<file path="src/rtl/cmp_flag_unit.sv">
// cmp_flag_unit: two-stage pipelined A-B flag generator (Z/N/V/Carry).
// Stage 1 subtracts the low halves, and stage 2 finishes the high halves.
// A valid/ready handshake on both ends allows backpressure and flush.
module cmp_flag_unit (
    input  logic        clk,
    input  logic        rst,
    input  logic        flush,
    input  logic        in_valid,
    output logic        in_ready,
    input  logic [31:0] rs1,
    input  logic [31:0] rs2,
    input  logic [2:0]  in_funct3,
    output logic        out_valid,
    input  logic        out_ready,
    output logic        Z,
    output logic        N,
    output logic        V,
    output logic        Carry,
    output logic [2:0]  out_funct3
);

    // Stage 1 registers
    logic        s1_valid_q;
    logic [15:0] lo_q;
    logic        c16_q;
    logic        zlo_q;
    logic [15:0] a_hi_q;
    logic [15:0] b_hi_q;
    logic        a31_q;
    logic        b31_q;
    logic [2:0]  tag1_q;

    // Stage 2 registers (drive the outputs directly)
    logic        s2_valid_q;
    logic        z_q;
    logic        n_q;
    logic        v_q;
    logic        carry_q;
    logic [2:0]  tag2_q;

    // Next-state values for the data path
    logic [15:0] lo_d;
    logic        c16_d;
    logic        zlo_d;
    logic [15:0] hi_d;
    logic        carry_d;
    logic        z_d;
    logic        n_d;
    logic        v_d;

    logic        s2_load;
    logic        accept;

    // Handshake: S1 drains into S2 whenever S2 is empty or being consumed.
    // in_ready depends only on registered state and out_ready.
    assign s2_load  = s1_valid_q & (~s2_valid_q | out_ready);
    assign in_ready = ~s1_valid_q | ~s2_valid_q | out_ready;
    assign accept   = in_valid & in_ready & ~flush;

    // Low-half subtract (A + ~B + 1) and high-half completion using the stored carry
    always_comb begin
        {c16_d, lo_d}   = {1'b0, rs1[15:0]} + {1'b0, ~rs2[15:0]} + 17'd1;
        zlo_d           = (lo_d == 16'd0);
        {carry_d, hi_d} = {1'b0, a_hi_q} + {1'b0, ~b_hi_q} + {16'd0, c16_q};
        n_d             = hi_d[15];
        z_d             = zlo_q & (hi_d == 16'd0);
        v_d             = (a31_q != b31_q) & (hi_d[15] != a31_q);
    end

    // Stage 1: load on accept, empty when drained or flushed; data held otherwise
    always_ff @(posedge clk) begin
        if (rst) begin
            s1_valid_q <= 1'b0;
            lo_q       <= '0;
            c16_q      <= 1'b0;
            zlo_q      <= 1'b0;
            a_hi_q     <= '0;
            b_hi_q     <= '0;
            a31_q      <= 1'b0;
            b31_q      <= 1'b0;
            tag1_q     <= '0;
        end else if (flush) begin
            s1_valid_q <= 1'b0;
        end else if (accept) begin
            s1_valid_q <= 1'b1;
            lo_q       <= lo_d;
            c16_q      <= c16_d;
            zlo_q      <= zlo_d;
            a_hi_q     <= rs1[31:16];
            b_hi_q     <= rs2[31:16];
            a31_q      <= rs1[31];
            b31_q      <= rs2[31];
            tag1_q     <= in_funct3;
        end else if (s2_load) begin
            s1_valid_q <= 1'b0;
        end
    end

    // Stage 2: flags change only on a load; an emptied stage keeps its last flags
    always_ff @(posedge clk) begin
        if (rst) begin
            s2_valid_q <= 1'b0;
            z_q        <= 1'b0;
            n_q        <= 1'b0;
            v_q        <= 1'b0;
            carry_q    <= 1'b0;
            tag2_q     <= '0;
        end else if (flush) begin
            s2_valid_q <= 1'b0;
        end else if (s2_load) begin
            s2_valid_q <= 1'b1;
            z_q        <= z_d;
            n_q        <= n_d;
            v_q        <= v_d;
            carry_q    <= carry_d;
            tag2_q     <= tag1_q;
        end else if (out_ready) begin
            s2_valid_q <= 1'b0;
        end
    end

    assign out_valid  = s2_valid_q;
    assign Z          = z_q;
    assign N          = n_q;
    assign V          = v_q;
    assign Carry      = carry_q;
    assign out_funct3 = tag2_q;

endmodule
</file>
<file path="config.mk">
export PLATFORM = asap7
export DESIGN_NAME = cmp_flag_unit
export DESIGN_NICKNAME = d
export VERILOG_FILES = /design/src/rtl/cmp_flag_unit.sv
export SDC_FILE = /design/constraint.sdc
export NUM_CORES = 1
export LEC_CHECK = 0
export BUFFER_PORTS_ARGS = -buffer_cell BUFx3_ASAP7_75t_R
export CORE_UTILIZATION = 35
export CORNER = BC
export CTS_CLUSTER_DIAMETER = 30
export CTS_CLUSTER_SIZE = 20
export DETAILED_ROUTE_END_ITERATION = 6
export GPL_ROUTABILITY_DRIVEN = 0
export GPL_TIMING_DRIVEN = 0
export PLACE_DENSITY = 0.67
export SLEW_MARGIN = 20
export SYNTH_ARGS = -nofsm -noshare
export SYNTH_HDL_FRONTEND = slang
export SYNTH_SLANG_ARGS = --single-unit
export TNS_END_PERCENT = 50
</file>
<file path="constraint.sdc">
# times in ps, capacitances in fF
create_clock -name clk -period 465 [get_ports clk]
set_input_delay 0 -clock clk [delete_from_list [all_inputs] [get_ports clk]]
set_output_delay 0 -clock clk [all_outputs]
set_load 3 [all_outputs]
</file>
# After elaboration in Yosys (flattened, before gate mapping)
# Cells that the tools add are included.
[word_totals]
rom_bits = 0
memories = 0
output_inout_bits = 9
register_bits = 48
latch_bits = 0
input_bits = 72
mem_bits_rw = 0
[op_classes]
order_cmp = 0
add_sub_neg = 4
multipliers = 0
eq_ne = 2
reduce_logical = 7
div_mod_pow = 0
muxes = 4
shift = 0
bitwise = 13
[ops]
columns = ["operator", "n"]
rows = [
  ["$add 16x16->17", 2],
  ["$logic_not 16->1", 2],
  ["$not 16->16", 2],
  ["$add 17x1->17", 1],
  ["$add 17x1->17 const B", 1],
  ["$and 1x1->1", 5],
  ["$mux 1", 4],
  ["$reduce_and 2->1", 2],
  ["$reduce_bool 2->1", 2],
  ["$not 1->1", 3],
  ["$or 1x1->1", 3],
  ["$ne 1x1->1", 2],
  ["$reduce_or 2->1", 1],
]

# Longest topological paths before layout
# Gate-level depths: netlist of run 1.
[logic_depth]
word_depth = 6
depth_mapped = 16

# Worst setup path before layout of run 1
# OpenSTA, ideal clock, no wires.
[synth_path]
path_kind = "input to register"
from = "input rs1[2]"
to = "register zlo_q"
slack_ps = 131.1
setup_ps = 15.3
arrival_time_ps = 318.6
path_stages = 16
t_required_ps = 449.7
cell_sequence = "INVx1 AOI22x1 OA211x2 AO211x2 AND5x1 AOI21x1 MAJx2 MAJx2 FAx1 OR5x1 OR4x1 INVx1 OA211x2 AND5x1 AND4x1 AO22x1"
[synth_between]
elab_chain_len = 3
[synth_rtl]
columns = ["item", "line_no", "rtl"]
rows = [
  ["from (decl)", "10", "input logic [31:0] rs1,"],
  ["$add 16x16->17", "62", "{c16_d, lo_d} = {1'b0, rs1[15:0]} + {1'b0, ~rs2[15:0]} + 17'd1;"],
  ["$add 17x1->17", "62", ""],
  ["$logic_not 16->1", "63", "zlo_d = (lo_d == 16'd0);"],
  ["to (signal assigned)", "88", "zlo_q <= zlo_d;"],
  ["to (decl)", "26", "logic zlo_q;"],
]
# Every way passes these cells.
# A chain may end at the register's enable or synchronous reset.

# Worst setup path after layout of run 1
[layout_path]
from = "register a_hi_q[0]"
to = "register z_q, in the netlist Z"
[layout_between]
elab_chain_len = 4
[layout_rtl]
columns = ["item", "line_no", "rtl"]
rows = [
  ["from (decl)", "27", "logic [15:0] a_hi_q;"],
  ["from (signal assigned)", "89", "a_hi_q <= rs1[31:16];"],
  ["$add 16x16->17", "64", "{carry_d, hi_d} = {1'b0, a_hi_q} + {1'b0, ~b_hi_q} + {16'd0, c16_q};"],
  ["$add 17x1->17", "64", ""],
  ["$logic_not 16->1", "66", "z_d = zlo_q & (hi_d == 16'd0);"],
  ["$and 1x1->1", "66", ""],
  ["to (signal assigned)", "112", "z_q <= z_d;"],
  ["to (decl)", "35", "logic z_q;"],
]
# Every way passes these cells.

==> impl_metrics.json, run 1 <==
{
  "dp_slack_ps": 93.51,
  "yosysTopAreaCell": "DFFHQNx1",
  "synth_warnings": 1,
  "worst-path-max-fanout": 4,
  "fin_cells": 708,
  "cp-end-kind": "flip-flop",
  "via_per_inst": 6.141,
  "grt.total_usage_pct": 7.016,
  "p_switching_mw": 0.1480,
  "synth_comb_area_leader": "compound AO/OA/AOI/OAI gates",
  "place_inst": 582,
  "clk_pin_slew_worst_paths_ps": 21,
  "p_clk_share_pct": 21.8,
  "period_needed_ps": 339.0,
  "path_class": "reg -> reg",
  "synthSimpleGateAreaFrac_pct": 20.26,
  "ant_nets": 0,
  "finalSetupTns_ps": 0,
  "grt_pass1_wl_um": 1850,
  "setup_viol": 0,
  "cts_tree": "done",
  "io_buffers": 80,
  "ir_drop_mv": 2.468,
  "ios": 81,
  "cp_data_required_time_ps": 502,
  "layout.nets": 694,
  "fin_util_pct": 49.55,
  "p_leak_nw": 48.36,
  "drive_gt1_share_pct": 63.87,
  "report.final.slew_viol_count": 0,
  "p_per_area_nw_per_um2": 7075,
  "async_reset_ff_share_pct": 0,
  "min_path_cells": 4,
  "rows": 44,
  "drt_iter0_drc": 44,
  "max_freq_mhz": 2950,
  "m2_length_um": 435,
  "die_area_um2": 202.2,
  "yosys-top-cells-area": "DFFHQNx1, XNOR2x2, OA211x2",
  "grt_pass1_vias": 4387,
  "ys_types": 40,
  "synth-compound-area-share_pct": 26.59,
  "top_layer": "M5",
  "slew_headroom_pct": 83.75,
  "cts_buffers": 5,
  "synth_area_um2": 52.26,
  "n_antenna_cell": 0,
  "start_util_pct": 36.20,
  "cts_root_buf": "BUFx4",
  "drt_pass1_iterations": 4,
  "htree_levels": 2,
  "run_status": "completed",
  "routed_wl_um": 1131,
  "layout_commonest_cell": "BUFx2",
  "fin_ws_ps": 126.1,
  "ys_seq_elements": 46,
  "clock_sinks": 46,
  "finalHoldViolCount": 0,
  "synthAdderAreaFrac_pct": 5.190,
  "area_delta_synth_final_pct": 36.86,
  "reg2reg_slack_ps": 126,
  "worstMarginPinSlew_ps": 52.00,
  "combPwrFrac_pct": 44.6,
  "core_um2": 144.3,
  "die_h_um": 14.22,
  "holdCritPathClass": "in -> reg",
  "cap_violations": 0,
  "intPower_mw": 0.3579,
  "synth_cells": 414,
  "r2r-start": "a_hi_q[0]",
  "clk_latency_ps": 43,
  "sequentialPowerShare_pct": 33.6,
  "startpoint_type": "flip-flop",
  "wl_per_cell_um": 1.597,
  "finalCritPeriodShare_pct": 72.89,
  "wl_m3_um": 562,
  "rsz0062_at_grt": "no",
  "grt_overflow": 0,
  "ff2ff_path_depth": 13,
  "synthFlopType": "DFFHQNx1",
  "synth.avg_cell_area_um2": 0.1262,
  "die_x_um": 14.22,
  "skew_ps": 2.699,
  "critPathLaunch": "a_hi_q[0]",
  "swShare_pct": 29.26,
  "cts_buffer_depth": 2,
  "postLayoutCellArea_um2": 71.51,
  "min_from": "rs2[14]",
  "final_cell_mix": "BUFx2, BUFx3, INVx1, OA211x2, DFFHQNx1",
  "placedInstanceArea_um2": 61.82,
  "yosys.area.top_type_share_pct": 25.67,
  "drc_errors": 0,
  "ys_seq_area_share_pct": 25.67,
  "grt_max_degree": 15,
  "dp_hpwl_um": 873.3,
  "crit_arrival_ps": 376,
  "vias": 4348,
  "synth_xor_area_share_pct": 14.79,
  "syn_nets": 489,
  "wl_m4_um": 89
}
flip-flops by register name, indices dropped and copies added (netlist names):
name,flops
tag1_q,3
c16_q,1
s1_valid_q,1
Z,1
a_hi_q,16
b_hi_q,16
zlo_q,1
N,1
Carry,1
V,1
out_funct3,3
out_valid,1
layout make-up:
class | instances | area, um^2
sequential | 46 | 13.41
tap | 88 | 2.566
multi-input combinational | 294 | 34.92
clock inverter | 1 | 0.07290
buffer | 15 | 1.283
inverter | 59 | 2.639
clock buffer | 7 | 1.021
fill | 762 | 72.83
timing repair buffer | 198 | 15.60
metal layers:
layer | global-route usage, % | vias up
M7 | 0 | -
M6 | 0 | 0
M5 | 1.945 | 0
M4 | 2.185 | 52
M3 | 15.06 | 177
M2 | 14.65 | 2298
M1 | - | 1821
power by group through the flow:
stage,Clock (mW),Sequential [mW],Combinational (mW)
after detailed placement,0,0.176,0.202
final,0.110,0.170,0.226
after floorplan,0,0.174,0.167
after global placement,0,0.176,0.200
after global routing,0.116,0.171,0.234
after CTS,0.111,0.170,0.226
cell families (layout without fill, tap and decap cells):
group	Yosys count	in the layout
flops	46	46
compound gates	112	112
buf+inv	74	280
fa+ha+maj	19	19
xor+xnor	48	48
simple gates	115	115
final timing paths:
check | to
max | Z
min | zlo_q
max reg2reg | Z
min reg2reg | Z
Yosys cell counts, drive strengths merged (8+ instances only):
library cell  number
MAJ               16
OR2                9
NOR2               8
AO21              25
NAND2             44
INV               59
BUF               15
DFFHQN            46
OA211             54
AND2              31
XNOR2             41
stage by stage:
stage / hold slack, ps / total power, mW
after floorplan: -4.735 / 0.3414
after global placement: 9.189 / 0.3760
after detailed placement: 9.428 / 0.3776
after CTS: 0.3008 / 0.5065
after global routing: 1.172 / 0.5209
final: 2.545 / 0.5059
repair_timing:
action	CTS	global route
hold endpoints to repair	40	1
setup buffers	0	0
hold buffers	117	1
resized for setup	0	0
critical path: stages (launching register included):
cell and delay, ps:
DFFHQNx1 44, INVx1 13, FAx1 31, INVx1 15, FAx1 25, INVx1 11, MAJx2 22, MAJx2 23
AOI221x1 26, XOR2x1 22, AND5x2 25, AND4x1 23, AND5x1 30, AO32x2 20
Power figures use the tool's default switching activity.
==> inputs of run 2 (changes only) <==
--- a/config.mk
+++ b/config.mk
@@ -13,7 +13,7 @@
 export DETAILED_ROUTE_END_ITERATION = 6
 export GPL_ROUTABILITY_DRIVEN = 0
 export GPL_TIMING_DRIVEN = 0
-export PLACE_DENSITY = 0.67
+export PLACE_DENSITY = 0.69
 export SLEW_MARGIN = 20
 export SYNTH_ARGS = -nofsm -noshare
 export SYNTH_HDL_FRONTEND = slang
==> constraint.sdc (replaced) <==
# times in ps, capacitances in fF
create_clock -name clk -period 295 [get_ports clk]
set_input_delay 0 -clock clk [delete_from_list [all_inputs] [get_ports clk]]
set_output_delay 0 -clock clk [all_outputs]
set_load 3 [all_outputs]
==> run 2 against run 1 <==
The flow now finishes with violations (negative setup slack). Hold slack worse by 1.1 ps. Die area unchanged. Routed wire length grew 3.3%. Sequential power increased by 58%. Critical endpoint unchanged. Highest routed layer unchanged.
==> impl_metrics.json, run 2 (same netlist as run 1, synthesis figures left out) <==
{
  "n_antenna_cell": 0,
  "clk_latency_ps": 44,
  "startpoint_type": "flip-flop",
  "start_util_pct": 36.20,
  "path_class": "reg -> reg",
  "worst-path-max-fanout": 4,
  "layout_commonest_cell": "BUFx2",
  "clock_sinks": 46,
  "setup_viol": 3,
  "reg_top3": "a_hi_q (16), b_hi_q (16)",
  "ff2ff_path_depth": 14,
  "skew_ps": 2.912,
  "rsz0062_at_grt": "yes",
  "cap_violations": 0,
  "core_um2": 144.3,
  "drt_iter0_drc": 49,
  "clk_pin_slew_worst_paths_ps": 20,
  "dp_slack_ps": -64.51,
  "die_h_um": 14.22,
  "period_needed_ps": 321.9,
  "run_status": "finished, violations left",
  "worstSetupEndpoint": "Z",
  "routed_wl_um": 1168,
  "grt_overflow": 0,
  "slew_headroom_pct": 83.90,
  "dp_hpwl_um": 891.5,
  "vias": 4401,
  "fillers": 774,
  "ir_drop_mv": 3.949,
  "gr-max-usage-layer": "M2",
  "min_path_cells": 4,
  "drc_errors": 0,
  "layout.nets": 703,
  "r2r_end": "Z",
  "critPathLaunch": "c16_q",
  "report.final.slew_viol_count": 0,
  "m3_usage_pct": 15.47,
  "finalHoldViolCount": 0,
  "grt.total_usage_pct": 7.293,
  "reg2reg_slack_ps": -27,
  "fin_util_pct": 50.24,
  "fin_ws_ps": -26.90,
  "cts_tree": "done",
  "p_per_area_nw_per_um2": 11460,
  "ios": 81,
  "wl_per_cell_um": 1.629,
  "finalCritPeriodShare_pct": 109.1,
  "grt.m4_usage_pct": 2.566,
  "holdCritPathClass": "in -> reg",
  "cp-end-kind": "flip-flop",
  "ant_nets": 0,
  "rows": 44,
  "grt_max_degree": 15,
  "violations": "negative setup slack",
  "cts_root_buf": "BUFx4",
  "p_leak_nw": 49.39,
  "grt_pass1_vias": 4405,
  "cp_data_required_time_ps": 332,
  "cts_buffer_depth": 2,
  "drt_pass1_iterations": 4,
  "via_per_inst": 6.138,
  "worstMarginPinSlew_ps": 51.53,
  "final_cell_mix": "BUFx2, BUFx3, INVx1, OA211x2, DFFHQNx1",
  "die_x_um": 14.22,
  "max_freq_mhz": 3107,
  "drive_gt1_share_pct": 64.71,
  "die_area_um2": 202.2,
  "crit_arrival_ps": 358,
  "area_delta_synth_final_pct": 38.78,
  "r2r-start": "c16_q",
  "use_m2_pct": 15.50,
  "grt_pass1_wl_um": 1914,
  "htree_levels": 2,
  "io_buffers": 80,
  "cts_buffers": 5
}
[run 2: changes by cell type in the layout (fill, tap and decap cells not counted)]
cell and delta:
BUFx3 +8, BUFx12 +1, INVx2 +2, BUFx4f +1, INVx1 -2, INVx3 -1
[run 2: layout make-up]
cell class,instances,area [um^2],share of cell area [%]
well taps,88,2.566,3.538
plain buffers,15,1.283,1.769
repair buffers,207,16.37,22.58
flip-flops and latches,46,13.41,18.50
multi-input cells,294,34.92,48.15
clock buffers,8,1.298,1.789
inverters,59,2.668,3.679
[run 2: routing by layer]
layer / routed length [um] / up-vias / share of wire (%)
M2: 450 / 2320 / 39
M3: 582 / 203 / 50
M5: 35 / 0 / 3.0
M7: 0 / - / 0
M1: - / 1838 / -
M4: 100 / 40 / 8.6
M6: 0 / 0 / 0
[run 2: worst min path at each step]
stage | start | to | slack (ps)
global route | rs2[14] | zlo_q | 1
floorplan | flush | out_valid | -5
CTS | rs2[14] | zlo_q | 1
detailed placement | flush | out_valid | 9
finish | rs2[14] | zlo_q | 1
global placement | flush | out_valid | 9
[run 2: worst max-delay path: stages, from the launching register on]
cell and delay [ps]:
DFFHQNx1 43, INVx2 10, FAx1 17, INVx1 14
FAx1 18, INVx1 12, MAJx2 18, MAJx2 19
AOI221x1 27, BUFx3 23, OA31x2 18, OR3x1 21
XOR2x2 24, AND5x1 27, AO32x2 21
[run 2: per-stage QoR]
| stage | std cells | TNS [ps] | hold slack, ps | cell area, um^2 | total power, mW |
|---|---|---|---|---|---|
| 6_report | 717 | -40.61 | 1.464 | 72.52 | 0.8312 |
| 4_1_cts | 715 | -45.86 | 1.006 | 72.33 | 0.8290 |
| 5_1_grt | 717 | -73.11 | 1.104 | 72.52 | 0.8541 |
| 3_5_place_dp | 582 | -134.6 | 9.354 | 61.83 | 0.5955 |
| 3_3_place_gp | 582 | -120.6 | 9.213 | 61.83 | 0.5926 |
| 2_1_floorplan | 414 | -57.70 | -4.735 | 52.27 | 0.5382 |
[run 2: report_power, final]
part | internal (mW) | total [mW] | switching [mW] | leakage (nW)
logic | 0.228 | 0.365 | 0.137 | 40.8
registers | 0.251 | 0.268 | 0.0175 | 7.47
clock network | 0.117 | 0.198 | 0.0815 | 1.15
total | 0.596 | 0.831 | 0.236 | 49.4
[run 2: repair_timing]
action | CTS | global route
setup buffers | 6 | 2
setup endpoints to repair | 3 | 3
gates resized for setup | 0 | 1
pin swaps | 7 | 3
hold buffers | 119 | 0
endpoints found under the hold margin | 40 | 0
==> inputs of run 3 (changes only) <==
--- a/config.mk
+++ b/config.mk
@@ -5,15 +5,16 @@
 export SDC_FILE = /design/constraint.sdc
 export NUM_CORES = 1
 export LEC_CHECK = 0
-export BUFFER_PORTS_ARGS = -buffer_cell BUFx3_ASAP7_75t_R
-export CORE_UTILIZATION = 35
+export CORE_UTILIZATION = 55
 export CORNER = BC
 export CTS_CLUSTER_DIAMETER = 30
 export CTS_CLUSTER_SIZE = 20
 export DETAILED_ROUTE_END_ITERATION = 6
+export DONT_BUFFER_PORTS = 1
 export GPL_ROUTABILITY_DRIVEN = 0
 export GPL_TIMING_DRIVEN = 0
-export PLACE_DENSITY = 0.69
+export PLACE_DENSITY = 0.87
+export REMOVE_ABC_BUFFERS = 1
 export SLEW_MARGIN = 20
 export SYNTH_ARGS = -nofsm -noshare
 export SYNTH_HDL_FRONTEND = slang
==> run 3 against run 2 <==
Sequential power is essentially flat. Critical path type unchanged. Clock power shrank 31%. Clock-buffer cell count shrank 2. Cell count shrank 10%. Hold slack lost 1.4 ps. Utilization grew 22 points. Register-to-register slack is essentially flat. First-iteration DRC count grew 59%. Global-route usage grew 1.5 points. Non-clock buffer count shrank 56. The run still ends with negative setup slack unresolved.
==> impl_metrics.json, run 3 (same netlist as run 1, synthesis figures left out) <==
{
  "run_status": "finished, violations left",
  "violations": "negative setup slack",
  "finalSetupTns_ps": -35.17,
  "worstMarginPinSlew_ps": 174.1,
  "p_leak_nw": 44.57,
  "ant_nets": 0,
  "die_area_um2": 138.0,
  "cp-end-kind": "flip-flop",
  "fin_ws_ps": -26.53,
  "worst-path-buf-inv": 3,
  "dp_hpwl_um": 714.2,
  "p_per_area_nw_per_um2": 11200,
  "drc_errors": 0,
  "via_per_inst": 6.625,
  "die_x_um": 11.75,
  "finalPower_mw": 0.7456,
  "reg_top3": "a_hi_q (16), b_hi_q (16)",
  "cts_root_buf": "BUFx2",
  "grt_pass1_wl_um": 1650,
  "ir_drop_mv": 4.136,
  "path_class": "reg -> reg",
  "holdWs_ps": 0.02841,
  "vias": 4260,
  "ff2ff_path_depth": 13,
  "min_path_cells": 5,
  "wl_per_cell_um": 1.655,
  "min_from": "flush",
  "routed_wl_um": 1064,
  "skew_ps": 4.234,
  "cts_buffers": 5,
  "die_h_um": 11.75,
  "period_needed_ps": 321.5,
  "ios": 81,
  "core_um2": 91.85,
  "slowest_delay_ps": 46,
  "cap_violations": 0,
  "rows": 35,
  "cp_data_required_time_ps": 328,
  "clock_sinks": 46,
  "grt.total_usage_pct": 8.750,
  "slew_headroom_pct": 45.59,
  "layout.nets": 647,
  "layout_commonest_cell": "BUFx2",
  "report.final.slew_viol_count": 0,
  "r2r-start": "a_hi_q[0]",
  "hold_end": "out_valid",
  "r2r_end": "Z",
  "critPathSlowestCell": "DFFHQNx1",
  "worst-path-max-fanout": 4,
  "drive_gt1_share_pct": 61.43,
  "grt_max_degree": 44,
  "startpoint_type": "flip-flop",
  "cts_tree": "done",
  "crit_family": "compound AO/OA/AOI/OAI gates",
  "htree_levels": 2,
  "reg2reg_slack_ps": -27,
  "drt_iter0_drc": 78,
  "cp_cell_sequence": "INVx2, FAx1, INVx1, FAx1, INVx1, MAJx2, MAJx2, AOI221x1, OA211x2, OR3x1, XOR2x2, AND5x1, AO32x2",
  "finalCritPeriodShare_pct": 109.0,
  "grt_pass1_vias": 4012,
  "clk_latency_ps": 43,
  "fillers": 421,
  "start_util_pct": 56.89,
  "final_cell_mix": "BUFx2, INVx1, OA211x2, DFFHQNx1, NAND2x1",
  "clk_pin_slew_worst_paths_ps": 34,
  "n_antenna_cell": 0,
  "io_buffers": 0,
  "grt_overflow": 0,
  "setup_viol": 3,
  "rsz0062_at_grt": "yes",
  "area_delta_synth_final_pct": 27.37,
  "holdCritPathClass": "in -> reg",
  "drt_pass1_iterations": 4,
  "max_freq_mhz": 3110,
  "cts_buffer_depth": 2,
  "crit_arrival_ps": 355,
  "finalHoldViolCount": 0
}
run 3: cell count changes in the layout (fill, tap and decap cells not counted), moves of 2 or more:
cell,previous run,this run
BUFx16f,0,2
BUFx2,133,161
BUFx3,88,8
BUFx4,5,0
run 3: metrics by stage:
| stage | area (um^2) | cells | setup WS [ps] | util, % |
|---|---|---|---|---|
| 2_1_floorplan | 50.97 | 399 | -113.4 | - |
| 3_3_place_gp | 53.01 | 469 | -147.7 | 57.71 |
| 3_5_place_dp | 53.67 | 471 | -51.51 | 58.43 |
| 4_1_cts | 62.34 | 586 | -32.15 | 67.87 |
| 5_1_grt | 66.56 | 643 | -38.87 | 72.46 |
| 6_report | 66.56 | 643 | -26.53 | 72.46 |
run 3: layer usage:
layer | GRT usage (%) | wire length (um) | vias to the layer above
M1 | - | - | 1727
M2 | 17.99 | 362 | 2271
M3 | 18.85 | 546 | 206
M4 | 2.660 | 89 | 56
M5 | 2.935 | 66 | 0
M6 | 0 | 0 | 0
M7 | 0 | 0 | -
run 3: repair_timing:
item,in CTS,in global routing
setup buffers,5,3
endpoints found under the hold margin,45,28
gates resized for setup,1,1
hold buffers,102,54
pin swaps,14,12
endpoints found under the setup margin,3,3
run 3: final cells by class:
cell class                      count  area, um^2  area share (%)
Multi-Input combinational cell    294       34.93           52.49
Clock inverter                      2      0.1895          0.2848
Sequential cell                    46       13.41           20.15
Tap cell                           70       2.041           3.067
Timing Repair Buffer              166       12.71           19.10
Inverter                           59       2.668           4.009
Clock buffer                        6      0.5978          0.8981
run 3: worst max-delay path by stage:
stage,startpoint,to,slack (ps),cells past startpoint
after floorplan,out_valid,zlo_q,-113,9
after global placement,out_valid,zlo_q,-148,9
after detailed placement,rs2[0],zlo_q,-52,16
after CTS,a_hi_q[0],Z,-32,13
after global routing,a_hi_q[0],Z,-39,13
final,a_hi_q[0],Z,-27,13
run 3: where the power goes:
| group | total, mW | switching (mW) | leakage, nW | internal (mW) |
|---|---|---|---|---|
| registers | 0.269 | 0.0185 | 7.47 | 0.251 |
| logic | 0.339 | 0.126 | 36.5 | 0.213 |
| clock network | 0.137 | 0.0851 | 0.593 | 0.0520 |
| total | 0.746 | 0.230 | 44.6 | 0.516 |
run 3: worst min-delay path, stage by stage:
cell and delay (ps):
BUFx2 10, BUFx2 15, BUFx2 14, AOI211x1 6
BUFx2 12
